--- src/rtl/snn_pkg.sv ---
// Shared types and default widths for the spiking-network run controller.
//   snn_run_state_t : run sequencer states (IDLE, CLEAR, RUN, DRAIN)
//   SNN_COUNT_WIDTH : default per-output spike counter width
//   SNN_STEP_WIDTH  : default timestep counter width
package snn_pkg;

    typedef enum logic [1:0] {
        IDLE  = 2'd0,
        CLEAR = 2'd1,
        RUN   = 2'd2,
        DRAIN = 2'd3
    } snn_run_state_t;

    localparam int SNN_COUNT_WIDTH = 16;
    localparam int SNN_STEP_WIDTH  = 16;

endpackage

--- src/rtl/spike_count_sat.sv ---
// One saturating up-counter for a single output neuron.
//   clk, rst_n : clock and asynchronous active-low reset
//   clr        : synchronous clear (takes priority over en)
//   en         : count one spike this cycle
//   count      : current count, holds at all-ones instead of wrapping
module spike_count_sat
    import snn_pkg::*;
#(
    parameter int WIDTH = SNN_COUNT_WIDTH
) (
    input  logic             clk,
    input  logic             rst_n,
    input  logic             clr,
    input  logic             en,
    output logic [WIDTH-1:0] count
);

    // NOTE: sequential state uses non-blocking assignments so every flop
    // samples pre-edge values regardless of process ordering.
    always_ff @(posedge clk or negedge rst_n) begin
        if (!rst_n) begin
            count <= '0;
        end else if (clr) begin
            count <= '0;
        end else if (en && (count != '1)) begin
            count <= count + 1'b1;
        end
    end

endmodule

--- src/rtl/snn_run_controller.sv ---
// Sequencer for one inference window of the spiking network.
//   S_AXI_ACLK, S_AXI_ARESETN : clock, asynchronous active-low reset
//   start, abort              : single-cycle run request / cancel
//   num_steps                 : timesteps per run, latched on accepted start
//   spike_out                 : network output spikes (one bit per output)
//   net_rst                   : network clear request (CLEAR phase)
//   spike_gen_en              : spike generator enable (RUN phase)
//   mem_lock, busy            : high while a run is in progress
//   done                      : sticky, last run completed without abort
//   step_cnt                  : timesteps elapsed in current/last run
//   count_out                 : per-output spike counts, output i at
//                               [i*COUNT_WIDTH +: COUNT_WIDTH]
module snn_run_controller
    import snn_pkg::*;
#(
    parameter int NUM_OUTPUTS   = 1,
    parameter int COUNT_WIDTH   = SNN_COUNT_WIDTH,
    parameter int STEP_WIDTH    = SNN_STEP_WIDTH,
    parameter int SETTLE_CYCLES = 2
) (
    input  logic                               S_AXI_ACLK,
    input  logic                               S_AXI_ARESETN,
    input  logic                               start,
    input  logic                               abort,
    input  logic [STEP_WIDTH-1:0]              num_steps,
    input  logic [NUM_OUTPUTS-1:0]             spike_out,
    output logic                               net_rst,
    output logic                               spike_gen_en,
    output logic                               mem_lock,
    output logic                               busy,
    output logic                               done,
    output logic [STEP_WIDTH-1:0]              step_cnt,
    output logic [NUM_OUTPUTS*COUNT_WIDTH-1:0] count_out
);

    localparam int PHASE_W = (SETTLE_CYCLES > 1) ? $clog2(SETTLE_CYCLES) : 1;
    localparam logic [PHASE_W-1:0] PHASE_LAST = PHASE_W'(SETTLE_CYCLES - 1);

    snn_run_state_t        state, state_next;
    logic [PHASE_W-1:0]    phase_cnt;
    logic [STEP_WIDTH-1:0] steps_lat;
    logic                  accept_start;
    logic                  finish;
    logic                  counting;

    // NOTE: every always_comb output gets a default first so no path leaves
    // a signal unassigned, which would otherwise infer a latch.
    always_comb begin
        state_next   = state;
        accept_start = 1'b0;
        finish       = 1'b0;
        case (state)
            IDLE: begin
                // abort wins over a simultaneous start
                if (start && !abort) begin
                    state_next   = CLEAR;
                    accept_start = 1'b1;
                end
            end
            CLEAR: begin
                if (abort) begin
                    state_next = IDLE;
                end else if (phase_cnt == PHASE_LAST) begin
                    state_next = (steps_lat != '0) ? RUN : DRAIN;
                end
            end
            RUN: begin
                // step_cnt already counts the current RUN cycle
                if (abort) begin
                    state_next = IDLE;
                end else if (step_cnt == steps_lat) begin
                    state_next = DRAIN;
                end
            end
            DRAIN: begin
                if (abort) begin
                    state_next = IDLE;
                end else if (phase_cnt == PHASE_LAST) begin
                    state_next = IDLE;
                    finish     = 1'b1;
                end
            end
            default: state_next = IDLE;
        endcase
    end

    // The abort edge itself is not counted so counts freeze where they stand.
    assign counting = ((state == RUN) || (state == DRAIN)) && !abort;

    always_ff @(posedge S_AXI_ACLK or negedge S_AXI_ARESETN) begin
        if (!S_AXI_ARESETN) begin
            state        <= IDLE;
            phase_cnt    <= '0;
            steps_lat    <= '0;
            step_cnt     <= '0;
            done         <= 1'b0;
            busy         <= 1'b0;
            mem_lock     <= 1'b0;
            net_rst      <= 1'b0;
            spike_gen_en <= 1'b0;
        end else begin
            state <= state_next;

            // Phase counter restarts on every state change.
            if ((state_next == state) && ((state == CLEAR) || (state == DRAIN))) begin
                phase_cnt <= phase_cnt + 1'b1;
            end else begin
                phase_cnt <= '0;
            end

            if (accept_start) begin
                steps_lat <= num_steps;
                step_cnt  <= '0;
                done      <= 1'b0;
            end else if (state_next == RUN) begin
                step_cnt <= step_cnt + 1'b1;
            end

            if (finish) begin
                done <= 1'b1;
            end

            // NOTE: outputs are decoded from the next state and registered,
            // so they change exactly with the state and never glitch.
            busy         <= (state_next != IDLE);
            mem_lock     <= (state_next != IDLE);
            net_rst      <= (state_next == CLEAR);
            spike_gen_en <= (state_next == RUN);
        end
    end

    for (genvar i = 0; i < NUM_OUTPUTS; i++) begin : g_cnt
        spike_count_sat #(
            .WIDTH (COUNT_WIDTH)
        ) u_cnt (
            .clk   (S_AXI_ACLK),
            .rst_n (S_AXI_ARESETN),
            .clr   (accept_start),
            .en    (counting && spike_out[i]),
            .count (count_out[i*COUNT_WIDTH +: COUNT_WIDTH])
        );
    end

endmodule

--- config.mk ---
export PLATFORM = asap7
export DESIGN_NAME = snn_run_controller
export DESIGN_NICKNAME = d
export VERILOG_FILES = /design/src/rtl/snn_pkg.sv /design/src/rtl/spike_count_sat.sv /design/src/rtl/snn_run_controller.sv
export SDC_FILE = /design/constraint.sdc
export NUM_CORES = 1
export LEC_CHECK = 0
export BUFFER_PORTS_ARGS = -buffer_cell BUFx2_ASAP7_75t_R
export CORE_MARGIN = 1
export CORE_UTILIZATION = 45
export CORNER = BC
export CTS_CLUSTER_SIZE = 20
export DETAILED_ROUTE_END_ITERATION = 10
export GPL_TIMING_DRIVEN = 0
export PLACE_DENSITY = 0.73
export SYNTH_ARGS = -nofsm -noshare
export SYNTH_HDL_FRONTEND = slang
export SYNTH_SLANG_ARGS = --single-unit
export TNS_END_PERCENT = 50
--- constraint.sdc ---
# times in ps, capacitances in fF
create_clock -name S_AXI_ACLK -period 380 [get_ports S_AXI_ACLK]
set_input_delay 57 -clock S_AXI_ACLK [delete_from_list [all_inputs] [get_ports S_AXI_ACLK]]
set_output_delay 57 -clock S_AXI_ACLK [all_outputs]
set_load 2 [all_outputs]
==> impl_summary.md, run 1 <==
Timing
The actual slew at the worst max-slew pin is 187 ps. The worst slew margin relative to its limit is 41.7%. For the final database, setup skew stands at roughly 5.6 ps.

The number of setup violations in the final report is 0. The worst hold margin is 20.7 ps. The hold violation count in the final report is 0. The maximum frequency from static timing analysis is 3960 MHz. The max-slew violation total from the final report is 0. Setup repair after global routing left no endpoint under its margin.

Of the available clock period, the critical path in the final layout requires 66.5%. Summed over all failing endpoints, the final setup total negative slack is 0 ps. The final critical-path required period is roughly 250 ps.

Finish
For this run, the number of standard cells in the final layout without fillers is 528. 0 antenna diodes ended up in the layout. Of the cells placed in the final design, the portion with a size suffix greater than 1 is 29.5%. The number of fill cells is 568. Once layout is complete, the utilization of the core stands at a little under three fifths. The synthesis-to-layout area growth is 19.9%.

The number of nets in the layout is 474.

Floorplanning
The area of the core region is around 100 µm². The die area is 150 µm². The die is 12.2 µm tall. The floorplan die width is between 10 and 15 µm. The initial utilization of the core area, before any placement, comes to 46.2%. After floorplanning, the core was divided into 37 placement rows.

The number of ports placed on the die boundary is 58.

Drt
The pre-antenna-repair detailed-routing pass consisted of 4 iterations. After detailed routing, the total wire length is slightly below 1 mm. In the routed layout, each cell is associated on average with a via count of 6.65. The residual antenna-violating net count after detailed routing is 0. In this run, the number of DRC markers left after iteration 0 of detailed routing was 62. Across all layers, the routed design uses 3,509 vias.

The number of remaining DRC errors is 0. The detail-routed net length per standard cell is 1.86 µm.

Synth
The sequential share of the synthesized area is 44.2%. The distinct cell type count of the synthesized netlist is 33. The cell area that synthesis handed to floorplanning was between 40 and 50 µm². The most frequently used flop master after synthesis is DFFASRHQNx1_ASAP7_75t_R. The cell accounting for the most synthesized area is DFFASRHQNx1_ASAP7_75t_R. The top cell type's share of synthesized area is about 44%. After synthesis, the cell types taking the most area are DFFASRHQNx1_ASAP7_75t_R (44%), AO21x1_ASAP7_75t_R (6.7%), NOR2x1_ASAP7_75t_R (4.6%). Among all cell types in the netlist, the one instantiated most often is DFFASRHQNx1_ASAP7_75t_R. A synthesized cell averages 0.141 µm². In this run, synthesis produced a sequential element count of 55.

The async set-reset flop share out of synthesis is 100%. Ranked by instance count, the synthesized netlist is headed by DFFASRHQNx1_ASAP7_75t_R (55), INVx1_ASAP7_75t_R (46), AO21x1_ASAP7_75t_R (36). In the synthesized netlist, the number of instances is ~340. For this run, the number of Yosys warnings is 1.

Job
The tool flagged a number of max-cap violations equal to 0.

GRT
The first global-routing pass estimated 1.57 mm of wire. Entering global routing, the biggest net connects 56 pins. The aggregate global-route resource usage is 8.12%. The total congestion overflow after global routing is 0.

The number of global-route vias before repair is 3,280.

Worst setup path
The maximum fanout along the worst path is 7. The startpoint kind of the worst setup timing path is a flop. The endpoint kind of the worst setup timing path is a flop.

The endpoint required time on the critical path is 413 ps. The cell type with the highest occurrence count on the critical path is OR5x1_ASAP7_75t_R. The number of buffers and inverters on the critical path is 1.

The delay of the slowest cell on the worst path is 61 ps. Data on the critical path arrives at its endpoint at about 290 ps. The largest individual stage delay along the critical path comes from the cell DFFASRHQNx1_ASAP7_75t_R. The family with the most delay on the worst path is simple AND/OR/NAND/NOR gates. Walking the worst path, the cells encountered are OR5x1 > OR5x1 > BUFx3 > OR4x1 > NOR2x1 > AO31x2 > AND3x2. The critical path in this run is classified as flop to flop.

Clock network
The post-cts hold buffer count is 0. In this run, post-CTS repair resized a total of 0 instances. Clock-pin slew was measured on the worst setup and hold paths at ~36 ps. The number of sinks on the clock net is 55. After clock tree synthesis, the setup repair step added 0 buffers. Buffers inserted during clock tree synthesis total 5. The TritonCTS clock tree is done.

The number of H-tree levels is 2. The number of buffers on the longest clock path is 2. Clock tree synthesis selected as its root buffer the cell BUFx2_ASAP7_75t_R.

The clock reaches the later pin of the worst-skew pair after roughly 45 ps.

Status
The flow ran to the end, and the final reports show no timing, DRC or antenna violations.

Pwr
The worst supply voltage drop on vdd is between 2 and 3 mV. In this run the static leakage power is 0.0272 µW. The overall power consumption is 417 µW.

The power per standard cell area is approximately 7400 nW/µm².

Placed design
The count of placed standard cells including taps is between 500 and 600. The congestion estimate from routability-driven global placement came to 0.573. Detailed placement finished with a half-perimeter wire length of 765 µm. The quantity of I/O buffers inserted on ports is 57.

Worst hold path
The class of the most critical hold timing path is input port to flop.
==> registers in the layout, indices dropped and copies added, names as in the netlist <==
| signal | cells |
|---|---|
| steps_lat | 16 |
| g_cnt.u_cnt.count | 16 |
| busy | 1 |
| state | 2 |
| spike_gen_en | 1 |
| phase_cnt | 1 |
| step_cnt | 16 |
| net_rst | 1 |
| done | 1 |
==> layout make-up <==
type | instances | area [µm²] | area share [%]
clock buffer | 6 | 0.539 | 0.954
sequential | 55 | 20.8 | 36.9
tie | 55 | 2.41 | 4.26
tap | 74 | 2.16 | 3.82
buffer | 15 | 1.14 | 2.01
timing repair buffer | 57 | 4.16 | 7.35
clock inverter | 2 | 0.175 | 0.310
multi-input combinational | 217 | 23.0 | 40.8
inverter | 47 | 2.07 | 3.66
==> stage by stage <==
| step | setup slack [ps] | cell area, µm² |
|---|---|---|
| 4_1_cts | 129 | 56.5 |
| 3_3_place_gp | 135 | 55.8 |
| 3_5_place_dp | 134 | 55.8 |
| 5_1_grt | 121 | 56.5 |
| 6_report | 127 | 56.5 |
| 2_1_floorplan | 144 | 49.5 |
==> path summary, 6_finish.rpt <==
kind,startpoint,to,slack (ps),cells after the start
setup reg to reg,step_cnt[3]$_DFFE_PN0P_,step_cnt[12]$_DFFE_PN0P_,127,7
min in group asynchronous,S_AXI_ARESETN,g_cnt[0].u_cnt.count[9]$_DFFE_PN0P_,42,1
max in group asynchronous,S_AXI_ARESETN,busy$_DFF_PN0_,298,1
hold / removal,num_steps[2],steps_lat[2]$_DFFE_PN0P_,21,2
setup / recovery,step_cnt[3]$_DFFE_PN0P_,step_cnt[12]$_DFFE_PN0P_,127,7
hold reg to reg,done$_DFFE_PN0P_,done$_DFFE_PN0P_,41,1
==> layout by cell type, fill, tap and decap left out <==
| cell type | n |
|---|---|
| AND4x1_ASAP7_75t_R | 8 |
| AND2x2_ASAP7_75t_R | 13 |
| TIEHIx1_ASAP7_75t_R | 55 |
| BUFx3_ASAP7_75t_R | 3 |
| AOI221x1_ASAP7_75t_R | 1 |
| INVx1_ASAP7_75t_R | 46 |
| OAI22x1_ASAP7_75t_R | 3 |
| INVx2_ASAP7_75t_R | 1 |
| AO31x2_ASAP7_75t_R | 6 |
| OR4x1_ASAP7_75t_R | 7 |
| AO32x1_ASAP7_75t_R | 2 |
| XNOR2x2_ASAP7_75t_R | 12 |
| OR3x2_ASAP7_75t_R | 1 |
| AO221x1_ASAP7_75t_R | 3 |
| BUFx8_ASAP7_75t_R | 1 |
| OA21x2_ASAP7_75t_R | 2 |
| NOR2x1_ASAP7_75t_R | 25 |
| AOI21x1_ASAP7_75t_R | 1 |
| AND5x1_ASAP7_75t_R | 3 |
| AO21x1_ASAP7_75t_R | 36 |
| OR5x1_ASAP7_75t_R | 10 |
| NOR3x1_ASAP7_75t_R | 2 |
| NAND2x1_ASAP7_75t_R | 6 |
| OR2x2_ASAP7_75t_R | 11 |
| AND3x2_ASAP7_75t_R | 1 |
| BUFx2_ASAP7_75t_R | 74 |
| OAI21x1_ASAP7_75t_R | 14 |
| OA31x2_ASAP7_75t_R | 2 |
| XOR2x2_ASAP7_75t_R | 1 |
| OA211x2_ASAP7_75t_R | 4 |
| DFFASRHQNx1_ASAP7_75t_R | 55 |
| INVx3_ASAP7_75t_R | 1 |
| INVx5_ASAP7_75t_R | 1 |
| AO22x1_ASAP7_75t_R | 2 |
| AND3x1_ASAP7_75t_R | 22 |
| OR3x1_ASAP7_75t_R | 19 |
==> kinds of logic (layout without fill, tap and decap cells) <==
logic type,Yosys count,in the layout,share of synthesized area [%]
AOI/OAI and AO/OA,76,76,19.1
xor gates and xnor gates,13,13,4.42
buffers and inverters,62,127,6.80
DFF,55,55,44.2
other,1,55,0.0928
and+or+nand+nor,128,128,25.4
==> layer usage <==
layer | vias to the layer above | track usage [%] | wire (µm)
M5 | 0 | 2.68 | 38
M3 | 191 | 16.2 | 476
M4 | 37 | 2.25 | 91
M1 | 1341 | - | -
M6 | 0 | 0 | 0
M2 | 1940 | 18.6 | 372
M7 | - | 0 | 0
==> where the power goes <==
group | switching (µW) | total (µW) | internal, µW
clock | 72.6 | 107 | 34.2
sequential | 22.3 | 192 | 170
combinational | 61.6 | 118 | 56.8
total | 157 | 417 | 261
No activity file was read; power rests on OpenSTA's default activity.
==> inputs of run 2 (changes only) <==
- PLACE_DENSITY: 0.73 -> 0.76
- clock period: 380 -> 230 ps (I/O delays scaled with it)
==> run 2 against run 1 <==
Compared with the run above: the run now ends with negative setup slack unresolved; first-iteration DRC count rose by 35%; maximum frequency up 8.9%; utilization increased by 5.2 points; combinational power up 100%; worst hold slack worse by 12 ps; global-route usage up 0.57 points; register-to-register slack worse by 130 ps; largest power group unchanged; final cell count is 10% higher.
==> impl_summary.md, run 2 (synthesis gave the netlist of run 1 again) <==
Status
The flow ran to the end, but the final reports show violations. The final reports fail on negative setup slack.

Pwr
The switching part of the total is 37.2%. The overall power consumption is 732 µW. The share of total power dissipated in the clock network is 24.3%. The worst supply voltage drop on vdd is 5.85 mV. In this run the power density over the cells is 11,800 nW/µm². The switching component of the power is ~270 µW. The internal power consumption is between 400 and 500 µW. The sequential share of power is 42.9%. Combinational cells account for 32.8% of the total power. The analysis attributes to cell leakage a power of ~0.035 µW.

Timing
The actual slew at the worst max-slew pin is 197 ps. Static timing analysis puts the maximum clock frequency at 4310 MHz. The part of the cycle the worst path needs is 101%. For the finished layout, the period the worst path requires is 232 ps. The minimum setup slack in the final design is -1.93 ps. Setup repair after global routing could not meet its margin everywhere. Between clock sinks in the finished design, the worst skew comes to slightly above 5 ps.

Setup violations remaining at the end of the flow were counted as 1. The max-slew violation total from the final report is 0. Headroom to the max-slew limit came out at 38.3%. The hold violation count in the final report is 0.

Drt
The pre-antenna-repair detailed-routing pass consisted of 3 iterations. For this block, the via count after detailed routing is approximately 3.8k. In the final routing, the length of wire on M2 measures 372 µm. The overall routed net length is 1.08 mm.

After detailed routing, the number of remaining DRC violations is 0. The routed length on M3 is 562 µm. After detailed routing, the M4 layer carries 113 µm of wire. Dividing the detail-routed wire length by the instance count gives roughly 1.9 µm.

The residual antenna-violating net count after detailed routing is 0. In the routed layout, each cell is associated on average with a via count of 6.58. The violation count after the first detailed-routing iteration is 84.

Finish
The synthesis-to-layout area growth is 31.2%. Once layout is done, the placed cells without fillers occupy 61.9 µm². In the final layout, the registers with the most flip-flops are g_cnt.u_cnt.count: 16 flops, step_cnt: 16 flops, steps_lat: 16 flops. In the layout the commonest cells are BUFx2_ASAP7_75t_R (82), DFFASRHQNx1_ASAP7_75t_R (55), TIEHIx1_ASAP7_75t_R (55), INVx1_ASAP7_75t_R (46), BUFx3_ASAP7_75t_R (45). The number of antenna diodes in the final layout is 0. The commonest non-fill, non-tap cell in the layout is BUFx2_ASAP7_75t_R. After the last flow step, the layout net total stands at ~530. The post-route netlist has 38.1% of its cells at a drive strength greater than 1.

Worst setup path
The maximum fanout along the worst path is 6. The setup path with the least slack is of type flop to flop. The startpoint kind of the worst setup timing path is a flop. The delay of the slowest cell on the worst path is 55 ps. The endpoint kind of the worst setup timing path is a flop. The slowest cell on the critical path is DFFASRHQNx1_ASAP7_75t_R.

Traced cell by cell, the critical path runs through OR5x1 > OR5x1 > BUFx3 > OR4x1 > NOR2x1 > AO31x2 > AND3x2. The endpoint required time on the critical path is 261 ps. The cell type with the highest occurrence count on the critical path is OR5x1_ASAP7_75t_R. Data arrives at the worst endpoint at about 260 ps.

Floorplanning
The floorplan die height is around 12 µm. The die covers 150 µm². The floorplan has 37 rows. Measured along the x axis, the die boundary spans 12.2 µm.

In this run the standard cell core region covers roughly 100 µm². For this configuration, the core starts out at a cell density of 46.2%. The number of ports placed on the die boundary is 58.

Clock network
Counting the buffers created by CTS gives 5. The number of sinks on the clock net is 55. The number of H-tree levels is 2.

The clock passes through at most 2 buffers. The later pin in the worst-skew pair is clocked with a latency of 45 ps. TritonCTS built the clock tree. The root buffer cell is BUFx2_ASAP7_75t_R. The CTS clock-pin slew for the worst setup and hold paths is 37 ps.

Placed design
The standard cell area after detailed placement is approximately 56 µm². The detailed placement HPWL is approximately 800 µm. The quantity of I/O buffers inserted on ports is 57.

At the end of routability-driven placement, the weighted congestion stood at 0.568.

GRT
The total overflow left after global routing is 0. Across every metal layer, demand over resource in global routing totals roughly 8.7%. The largest net degree at the start of global routing is 56. The first-pass GRT wire length is between 1.5 and 2 mm. The number of global-route vias before repair was 3,544.

Worst hold path
The class of the most critical hold timing path is input port to flop.

Job
The count of maximum capacitance violations is 0.
-- run 2: power by group through the flow --
stage	clock (µW)	combinational (µW)	sequential, µW
6_report	178	240	314
5_1_grt	191	248	316
4_1_cts	179	223	314
3_5_place_dp	0	196	325
3_3_place_gp	0	194	325
2_1_floorplan	0	157	319
-- run 2: path summary, 6_finish.rpt --
check                                         from                             endpoint  slack, ps  cells past startpoint
setup / recovery           step_cnt[0]$_DFFE_PN0P_             step_cnt[12]$_DFFE_PN0P_         -2                      7
hold / removal                       num_steps[15]            steps_lat[15]$_DFFE_PN0P_          8                      3
setup reg to reg           step_cnt[0]$_DFFE_PN0P_             step_cnt[12]$_DFFE_PN0P_         -2                      7
hold reg to reg                   done$_DFFE_PN0P_                     done$_DFFE_PN0P_         42                      1
max in group asynchronous            S_AXI_ARESETN             step_cnt[13]$_DFFE_PN0P_        167                      1
min in group asynchronous            S_AXI_ARESETN  g_cnt[0].u_cnt.count[5]$_DFFE_PN0P_         14                      1
-- run 2: cell type report --
type,instances,area [µm²]
clock buffer,6,0.539
multi-input combinational,217,23.4
timing repair buffer,112,8.91
fill,514,40.1
tap,74,2.16
sequential,55,20.8
clock inverter,2,0.190
buffer,15,1.37
inverter,47,2.07
tie,55,2.41
-- run 2: timing repair --
item	4_1_cts	5_1_grt
resized for setup	6	10
setup endpoints to repair	23	22
setup buffers	25	18
hold buffers	12	0
pin swaps	13	19
hold endpoints to repair	12	0
-- run 2: through the flow --
step	setup TNS, ps	hold WS, ps	std cells	utilization [%]	worst slack, ps
after floorplan	-0.791	17.6	389	-	-0.398
after global placement	-77.3	40.5	520	54.7	-10.3
after detailed placement	-105	41.0	520	54.7	-14.6
after CTS	-6.37	8.12	565	58.7	-3.81
after global routing	-32.7	5.27	583	60.7	-8.55
final	-1.93	8.22	583	60.7	-1.93
-- run 2: routing by layer --
layer  global-route usage, %  share of wire (%)
M3                      18.5                 52
M2                      19.8                 34
M6                         0                  0
M5                      2.02                3.1
M7                         0                  0
M4                      2.00                 10
-- run 2: critical path: cells and delay by family, from the launching register on --
kind,cells,cell delay (ps)
flip-flops,1,55
AO/OA/AOI/OAI,1,16
buffers and inverters,1,18
AND/OR/NAND/NOR,5,129
==> inputs of run 3 (changes only) <==
- CORE_UTILIZATION: 45 -> 52
- PLACE_DENSITY: 0.76 -> 0.84
==> run 3 against run 2 <==
Compared with the run above: the run still ends with negative setup slack unresolved; worst setup slack lost 1.5 ps; design area shrank 3.6%; final cell count down 4.1%; clock skew about the same; maximum frequency decreased by 0.66%; clock power down 12%; via count down 0.10%; sequential share of layout area grew 1.2 points; count of clock-buffer cells in the layout did not move; critical path type unchanged; critical endpoint is now g_cnt[0].u_cnt.count[10]$_DFFE_PN0P_.
==> impl_summary.md, run 3 (synthesis gave the netlist of run 1 again) <==
Worst setup path
The maximum fanout along the worst path is 7. The slowest cell on the critical path is DFFASRHQNx1_ASAP7_75t_R. Counting stages on the worst path, the most repeated cell is OR5x1_ASAP7_75t_R. The worst reg2reg path endpoint is g_cnt[0].u_cnt.count[10]$_DFFE_PN0P_.

The critical register-to-register path startpoint is g_cnt[0].u_cnt.count[4]$_DFFE_PN0P_. The minimum setup slack among reg-to-reg paths is -3 ps. The data arrival at the endpoint of the critical path is 266 ps. The endpoint required time on the critical path is around 260 ps. The signal on the critical path passes through OR5x1 > OR5x1 > OAI21x1 > OR3x1 > XNOR2x2 > AND2x2. For this run, the slowest stage of the critical path takes 52 ps. The worst path buffer plus inverter count is 0.

STA classifies the critical path startpoint as a flop. Measured in cells, the most critical reg-to-reg path has a length of 6. The category of the critical setup timing path is flop to flop. The kind of cell with the highest combined delay along the critical path is simple AND/OR/NAND/NOR gates. The worst setup path is captured at a flop.

Timing
The maximum frequency from static timing analysis is 4280 MHz. The final critical-path required period is 233 ps. Summed over all failing endpoints, the final setup total negative slack is -6.65 ps. In this run the tightest slew margin relative to its limit is between 40% and 50%.

For the pin with the worst max-slew slack, the measured transition is 179 ps. The max-slew violation total from the final report is 0. The worst clock skew is 5.12 ps.

Setup violations remaining at the end of the flow were counted as 3. Setup repair after global routing could not meet its margin everywhere. Dividing the final minimum period by the clock period gives 102%.

The hold violation count in the final report is 0. The minimum setup slack in the final design is -3.47 ps.

GRT
The global routing stage identified its most utilized layer as M2. The number of global-route vias before repair is approximately 3.4k. Entering global routing, the biggest net connects between 50 and 60 pins.

For this run, global-route usage on M2 was measured as 21.4%. Global routing finished with a remaining overflow of 0. For this run, global-route usage on M4 was measured as 2.33%. In the global route stage, overall resource usage came out at under 10%. The M3 usage is 18.4%. The first-pass GRT wire length is 1.61 mm.

Placed design
Prior to clock tree synthesis, the placed netlist has a worst setup slack of -13.6 ps. The weighted congestion reported at the end of routability-driven placement is 0.586. The quantity of I/O buffers inserted on ports is 57. The detailed placement HPWL is about 760 µm.

Floorplanning
The die covers 133 µm². The count of standard-cell rows is 34. The number of ports placed on the die boundary is 58. The area of the core region is 86.8 µm². The floorplan step set the die height to roughly 12 µm. The die is 11.5 µm wide. Once the floorplan was initialized, standard cells occupied 54.3% of the core.

Drt
The routed via count is 3,834. Dividing the detail-routed via count by the number of cells gives between 6 and 7. The residual antenna-violating net count after detailed routing is 0.

After detailed routing, the average wire length per cell comes to between 1.5 and 2 µm. The violation count after the first detailed-routing iteration is 131. For this block, the routed nets add up to 1.02 mm of wire. The first detailed-routing pass took 4 iterations. In the routed design, unresolved DRC markers number 0.

Clock network
TritonCTS built the clock tree. The tree is rooted in a BUFx2_ASAP7_75t_R. The H-tree was split into 2 levels. The clock passes through at most 2 buffers. In this run, CTS created clock tree buffers numbering 5. The CTS clock-pin slew for the worst setup and hold paths is around 37 ps. The clock latency at the later pin of the worst-skew pair is 44 ps.

The number of sinks on the clock net is 55.

Job
The tool flagged a number of max-cap violations equal to 0.

Pwr
The leakage power is 0.0317 µW. IR analysis of the VDD net gives a maximum drop of 4.99 mV. The power per standard cell area is 11,500 nW/µm².

Finish
The share of layout cells above drive strength 1 is 35.2%. The final antenna diode count is 0. The commonest non-fill, non-tap cell in the layout is BUFx2_ASAP7_75t_R. The final design utilization is 68.8%. In the layout the commonest cells are BUFx2_ASAP7_75t_R (83), DFFASRHQNx1_ASAP7_75t_R (55), TIEHIx1_ASAP7_75t_R (55), INVx1_ASAP7_75t_R (46), AO21x1_ASAP7_75t_R (36).

The largest registers in the layout are g_cnt.u_cnt.count: 16 flops, step_cnt: 16 flops, steps_lat: 16 flops. The number of nets in the layout is 511. The synthesis-to-layout area growth is 26.6%.

Status
The flow ran to the end, but the final reports show violations. The final reports fail on negative setup slack.

Worst hold path
The sink of the worst hold path is steps_lat[8]$_DFFE_PN0P_. Counting instances, the worst hold path has a depth of 3. The startpoint of the most critical hold path is num_steps[8].

In this run the worst hold path is classified as input port to flop.
run 3: tightest hold or removal path, delay by kind of cell:
family	cells	cell delay, ps
buffers and inverters	1	10
AOI/OAI and AO/OA	1	12
and+or+nand+nor	1	11
run 3: how the worst max path moves through the flow:
| stage | startpoint | endpoint | slack, ps | depth (start not counted) |
|---|---|---|---|---|
| floorplan | g_cnt[0].u_cnt.count[3]$_DFFE_PN0P_ | g_cnt[0].u_cnt.count[8]$_DFFE_PN0P_ | -0.4 | 6 |
| global placement | g_cnt[0].u_cnt.count[3]$_DFFE_PN0P_ | g_cnt[0].u_cnt.count[10]$_DFFE_PN0P_ | -11 | 6 |
| detailed placement | g_cnt[0].u_cnt.count[3]$_DFFE_PN0P_ | g_cnt[0].u_cnt.count[10]$_DFFE_PN0P_ | -14 | 6 |
| CTS | g_cnt[0].u_cnt.count[0]$_DFFE_PN0P_ | g_cnt[0].u_cnt.count[10]$_DFFE_PN0P_ | -1 | 6 |
| global route | g_cnt[0].u_cnt.count[4]$_DFFE_PN0P_ | g_cnt[0].u_cnt.count[10]$_DFFE_PN0P_ | -7 | 6 |
| finish | g_cnt[0].u_cnt.count[4]$_DFFE_PN0P_ | g_cnt[0].u_cnt.count[10]$_DFFE_PN0P_ | -3 | 6 |
run 3: report_power, final:
group,switching (µW),leakage (µW),internal (µW)
Sequential,36.0,0.00576,280
Clock,115,0.000359,40.7
Combinational,108,0.0256,106
Total,259,0.0317,427
run 3: layout make-up:
class	count	area (µm²)
Clock buffer	6	0.437
Multi-Input combinational cell	217	23.1
Tie cell	55	2.41
Fill cell	452	27.1
Tap cell	68	1.98
Buffer	15	1.37
Sequential cell	55	20.8
Inverter	47	2.07
Timing Repair Buffer	94	7.33
Clock inverter	2	0.146
run 3: metal layers:
layer	up-vias	wire length [µm]	part of all wire, %
M3	295	507	50
M2	2069	356	35
M4	55	115	11
M5	0	42	4.1
M1	1415	-	-
M6	0	0	0
M7	-	0	0
run 3: per-stage QoR:
stage | cells | hold WS [ps] | total power, µW | area (µm²)
4_1_cts | 546 | 0.135 | 681 | 58.4
6_report | 559 | 7.72 | 686 | 59.7
5_1_grt | 559 | 4.79 | 707 | 59.7
3_3_place_gp | 514 | 40.4 | 518 | 55.6
2_1_floorplan | 389 | 17.6 | 476 | 49.5
3_5_place_dp | 514 | 40.7 | 521 | 55.6
run 3: timing repair:
item / in CTS / in global routing
setup buffers: 15 / 9
endpoints found under the hold margin: 9 / 3
hold buffers: 9 / 3
gates cloned: 0 / 1
gates resized for setup: 6 / 7
setup endpoints to repair: 23 / 20
pin swaps: 12 / 7
